## config.mk

```make
export PLATFORM = asap7
export DESIGN_NAME = branch_ctrl
export DESIGN_NICKNAME = d
export VERILOG_FILES = /design/src/rtl/branch_ctrl.sv
export SDC_FILE = /design/constraint.sdc
export NUM_CORES = 1
export LEC_CHECK = 0
export CAP_MARGIN = 40
export CORE_MARGIN = 2
export CORE_UTILIZATION = 50
export CORNER = WC
export CTS_CLUSTER_SIZE = 16
export DETAILED_ROUTE_END_ITERATION = 12
export DONT_BUFFER_PORTS = 1
export HOLD_SLACK_MARGIN = 3.0
export PLACE_DENSITY = 0.71
export SLEW_MARGIN = 40
export SYNTH_ARGS = -nofsm -noshare
export SYNTH_HDL_FRONTEND = slang
export SYNTH_SLANG_ARGS = --single-unit
export TNS_END_PERCENT = 100
```

## constraint.sdc

```tcl
# times in ps, capacitances in fF
create_clock -name clk -period 4040 [get_ports clk]
set_input_delay 808 -clock clk [delete_from_list [all_inputs] [get_ports clk]]
set_output_delay 808 -clock clk [all_outputs]
set_load 0.5 [all_outputs]
```

## src/rtl/branch_ctrl.sv

```systemverilog
// Branch resolution / redirect controller for the EX stage, with a 2-bit-counter
// direction predictor read by fetch and saturating branch/mispredict statistics.
module branch_ctrl #(
  parameter int unsigned BHT_IDX_BITS = 6,
  parameter int unsigned FLUSH_CYCLES = 2,
  parameter int unsigned CNT_W        = 32
) (
  input  logic             clk,
  input  logic             rst,
  input  logic             stall,
  input  logic             ex_valid,
  input  logic             ex_br,
  input  logic             ex_jmp,
  input  logic [31:0]      ex_pc,
  input  logic [31:0]      ex_target,
  input  logic [31:0]      ex_pred_pc,
  input  logic             br_en,
  input  logic [31:0]      if_pc,
  output logic             if_pred_taken,
  output logic             redirect,
  output logic [31:0]      redirect_pc,
  output logic             flush,
  output logic [CNT_W-1:0] br_count,
  output logic [CNT_W-1:0] mispred_count
);

  localparam int unsigned BhtEntries = 1 << BHT_IDX_BITS;
  localparam int unsigned FcntW      = $clog2(FLUSH_CYCLES + 1);

  localparam logic [0:0] StIdle  = 1'b0;
  localparam logic [0:0] StFlush = 1'b1;

  localparam logic [FcntW-1:0] FlushInit = FcntW'(FLUSH_CYCLES);
  localparam logic [FcntW-1:0] FcntOne   = FcntW'(1);
  localparam logic [CNT_W-1:0] CntOne    = CNT_W'(1);

  logic [0:0]       state_q, state_d;
  logic [FcntW-1:0] fcnt_q, fcnt_d;
  logic             redirect_q, redirect_d;
  logic [31:0]      rpc_q, rpc_d;
  logic             flush_q, flush_d;
  logic [CNT_W-1:0] brc_q, brc_d;
  logic [CNT_W-1:0] misc_q, misc_d;

  logic [1:0] bht_q [BhtEntries];
  logic [1:0] bht_cur, bht_nxt;

  logic [BHT_IDX_BITS-1:0] ex_idx, if_idx;

  logic        resolve, taken, mispredict, bht_upd;
  logic [31:0] pc_plus4, actual_pc;

  // Only the word-index bits of the fetch PC address the table.
  logic unused_if_pc;
  assign unused_if_pc = ^{if_pc[31:BHT_IDX_BITS+2], if_pc[1:0]};

  assign ex_idx = ex_pc[BHT_IDX_BITS+1:2];
  assign if_idx = if_pc[BHT_IDX_BITS+1:2];

  // EX content during FLUSH is wrong-path, so nothing resolves there.
  assign resolve    = (state_q == StIdle) & ex_valid & (ex_br | ex_jmp) & ~stall;
  assign taken      = ex_jmp | (ex_br & br_en);
  assign pc_plus4   = ex_pc + 32'd4;
  assign actual_pc  = taken ? ex_target : pc_plus4;
  assign mispredict = resolve & (actual_pc != ex_pred_pc);
  assign bht_upd    = resolve & ex_br;

  always_comb begin
    state_d    = state_q;
    fcnt_d     = fcnt_q;
    redirect_d = redirect_q;
    rpc_d      = rpc_q;
    flush_d    = flush_q;
    case (state_q)
      StIdle: begin
        if (mispredict) begin
          state_d    = StFlush;
          fcnt_d     = FlushInit;
          redirect_d = 1'b1;
          rpc_d      = actual_pc;
          flush_d    = 1'b1;
        end
      end
      StFlush: begin
        // Fetch consumes the redirect on the first unstalled cycle.
        if (!stall) begin
          redirect_d = 1'b0;
          fcnt_d     = fcnt_q - FcntOne;
          if (fcnt_q == FcntOne) begin
            state_d = StIdle;
            flush_d = 1'b0;
          end
        end
      end
      default: begin
        state_d    = StIdle;
        fcnt_d     = '0;
        redirect_d = 1'b0;
        flush_d    = 1'b0;
      end
    endcase
  end

  always_comb begin
    brc_d  = brc_q;
    misc_d = misc_q;
    if (bht_upd && (brc_q != '1)) begin
      brc_d = brc_q + CntOne;
    end
    if (mispredict && (misc_q != '1)) begin
      misc_d = misc_q + CntOne;
    end
  end

  always_comb begin
    bht_cur = bht_q[ex_idx];
    bht_nxt = bht_cur;
    if (taken) begin
      if (bht_cur != 2'b11) begin
        bht_nxt = bht_cur + 2'd1;
      end
    end else begin
      if (bht_cur != 2'b00) begin
        bht_nxt = bht_cur - 2'd1;
      end
    end
  end

  always_ff @(posedge clk or posedge rst) begin
    if (rst) begin
      state_q    <= StIdle;
      fcnt_q     <= '0;
      redirect_q <= 1'b0;
      rpc_q      <= '0;
      flush_q    <= 1'b0;
      brc_q      <= '0;
      misc_q     <= '0;
    end else begin
      state_q    <= state_d;
      fcnt_q     <= fcnt_d;
      redirect_q <= redirect_d;
      rpc_q      <= rpc_d;
      flush_q    <= flush_d;
      brc_q      <= brc_d;
      misc_q     <= misc_d;
    end
  end

  // Table resets to weakly not-taken.
  always_ff @(posedge clk or posedge rst) begin
    if (rst) begin
      for (int unsigned i = 0; i < BhtEntries; i++) begin
        bht_q[i] <= 2'b01;
      end
    end else if (bht_upd) begin
      bht_q[ex_idx] <= bht_nxt;
    end
  end

  assign if_pred_taken = bht_q[if_idx][1];
  assign redirect      = redirect_q;
  assign redirect_pc   = rpc_q;
  assign flush         = flush_q;
  assign br_count      = brc_q;
  assign mispred_count = misc_q;

endmodule

```

==> impl_results.md <==
* Final ANT Viol Nets at 0
* Die H at between 20 and 30 um
* Rows at 79
* Via count at ~18000
* Nets at 2092
* Seq cells post-synth at approximately 230
* Flop pwr share at 0.436
* Post-Syn Area at approximately 230 um2
* Setup Viol. Count Final at 0
* Synth area leaders: DFFASRHQNx1 37%, AND3x1 7.6%, AOI21x1 7.5%
* Die width at about 26 um
* Yosys warning total at 1
* Port Buf Inserts at 0
* Layout cell share with drive strength beyond 1 at 0.209
* # resized after CTS at 0
* Total length of routed wires at 6.04 mm
* Sw frac at 0.311
* Critical Path Fanout Max at 17
* Tmin final at roughly 2000 ps
* First-pass GRT wire length at roughly 9.0 mm
* Tightest Pin Transition at 191 ps
* Combinational share of power at 0.258
* Final Hold Viols at 0
* CTS tree: done
* Post-DR wirelength/cell at 2.85 um
* Post-synth top cells: 229 x DFFASRHQNx1, 227 x INVx1, 203 x AND3x1
* First DRT Iteration DRCs at between 400 and 500
* Asr flop ratio synth at 1.00
* Pleak at between 2 and 3 uW
* Largest net degree at the start of global routing at 67
* Top FF cell, synth: DFFASRHQNx1
* Core Region at between 400 and 500 um2
* Grt ovf at 0
* Pre-CTS WS at slightly above 2000 ps
* Length of the first detailed-routing pass in iterations at 6
* P per Cell Area at about 550 nW/um2
* Post-route DRC at 0
* Outcome: completed
* Boundary Pins at approximately 230
* Clock tree buffer depth at 3
* Vias per std cell at approximately 8.4
* Final design utilization at 0.550
* Cells after Synth at around 1800
* Switch Pwr at about 43 uW
* Clk Latency, worst-skew pair at ~130 ps
* GRT Total Usage at 0.106
* Crit path DAT at roughly 1200 ps
* Starting Density at 0.508
* DP HPWL at ~4.4 mm
* Int Power at between 90 and 100 uW
* Worst-path clk slew at 20 ps
* Clock Sinks at approximately 230
* Setup Buffers After CTS at 0
* Setup TNS at 0 ps
* Filler Cells Inserted at between 2000 and 2500
* H-tree depth at 1
* Pwr Total at around 140 uW
* GPL Wtd Cong at just under 0.6
* Number of global-route vias before repair at about 16000
* Worst hold path type: reg2reg
* Max-slew headroom at 0.402
* Sequential share of the synthesized area at 0.373
* TritonCTS Buffers at 18
* Worst Path Required at 3232 ps
* Final worst path period share at 0.498
* CP endpoint kind: output pin
* MaxCap Viol Count at 0
* Syn Area/Cell at 0.131 um2
* Slew Viols, Final at 0
* Yosys top cell area share at 0.373
* Clock power share at 0.305
* Critical path type: in2out
* CP Launch Type: input port
* Fmax at 497 MHz
* Clock root buffer: BUFx8
* Area Growth Syn to Fin at 8.40%
* Peak supply drop at around 0.48 mV
* CTS Hold Bufs at 0
* RSZ-0062 raised after global routing: no
* Clock skew at 12.6 ps
* Distinct cells, synth at 44
* Leading area contributor after synthesis: DFFASRHQNx1
* Full die area at 654 um2
* Count leader, synth: DFFASRHQNx1
* Ant. Diodes at 0
* Final setup margin at just over 2000 ps
sequential cells by signal, indices dropped and copies added (netlist names):
signal	count
mispred_count	32
state_q	1
redirect_pc	32
fcnt_q	2
bht_q	128
br_count	32
flush	1
redirect	1
routing by layer:
metal / global-route usage / wire length [um] / vias up
M4: 0.0408 / 960 / 202
M5: 0.0235 / 246 / 8
M1: - / - / 6284
M6: 0 / 4 / 0
M2: 0.244 / 1970 / 9897
M3: 0.211 / 2850 / 1465
M7: 0 / 0 / -
worst paths after layout:
path                                  start  cells after the start  slack (ps)                end
min reg2reg                 redirect_pc[18]                      1          83    redirect_pc[18]
min                         redirect_pc[18]                      1          83    redirect_pc[18]
max in group asynchronous               rst                      6        3091    redirect_pc[13]
max reg2reg                mispred_count[3]                      9        3220  mispred_count[27]
max                                if_pc[2]                      7        2028      if_pred_taken
min in group asynchronous               rst                      1         668       br_count[14]
per-stage QoR:
step,instance area [um2],hold slack [ps],instances
2_1_floorplan,243,79.5,1999
3_3_place_gp,240,83.6,2054
3_5_place_dp,244,84.3,2083
4_1_cts,250,84.2,2103
5_1_grt,252,85.7,2115
6_report,252,83.0,2115
layout by cell type, fill, tap and decap left out, types with 4 or more instances in the layout:
master       count
OR4x1           36
NOR2x1          49
NOR3x1           5
DFFASRHQNx1    229
BUFx6f          11
OR3x1           82
BUFx2            9
BUFx16f         19
NAND2x1        126
OAI21x1         24
BUFx3           24
OA22x2           8
OA222x2          4
AND5x1          19
BUFx12           5
XNOR2x2         70
TIEHIx1        229
INVx1          225
OAI22x1         10
AO21x1          59
OA21x2          71
OA31x2           8
AND4x1          56
NAND3x1          9
AOI211x1        11
BUFx12f          5
AO211x2          5
OR5x1           18
AND2x2          60
OA211x2         64
AOI21x1        149
AND3x1         203
OR2x2           20
critical path: stages:
cell and delay [ps]:
INVx1 59, OA211x2 93, OR3x1 54, OA211x2 58
AO21x1 34, OA211x2 48, AO21x1 44
power by group through the flow:
stage	Combinational [uW]	Sequential, uW	Clock (uW)
floorplan	31.5	61.7	0
global placement	33.9	61.7	0
detailed placement	35.4	61.8	0
CTS	35.5	60.9	42.9
global route	37.9	61.3	44.8
finish	36.0	60.9	42.6
area by class of cell:
type | count | area (um2) | share of cell area
Tap cell | 158 | 4.61 | 0.0183
Tie cell | 229 | 10.0 | 0.0397
Inverter | 227 | 9.99 | 0.0396
Clock buffer | 19 | 5.66 | 0.0224
Sequential cell | 229 | 86.8 | 0.344
Clock inverter | 1 | 0.321 | 0.00127
Multi-Input combinational cell | 1190 | 126 | 0.501
Timing Repair Buffer | 62 | 8.43 | 0.0334
logic make-up after synthesis:
kind of cell | Yosys count | share of synthesized area
XOR/XNOR | 71 | 0.0489
other | 1 | 0.000188
adder cells (fa/ha/maj) | 2 | 0.00113
flip-flops | 229 | 0.373
AND/OR/NAND/NOR | 688 | 0.276
AO/OA/AOI/OAI | 429 | 0.217
buffers and inverters | 351 | 0.0836
Power figures use the tool's default switching activity.
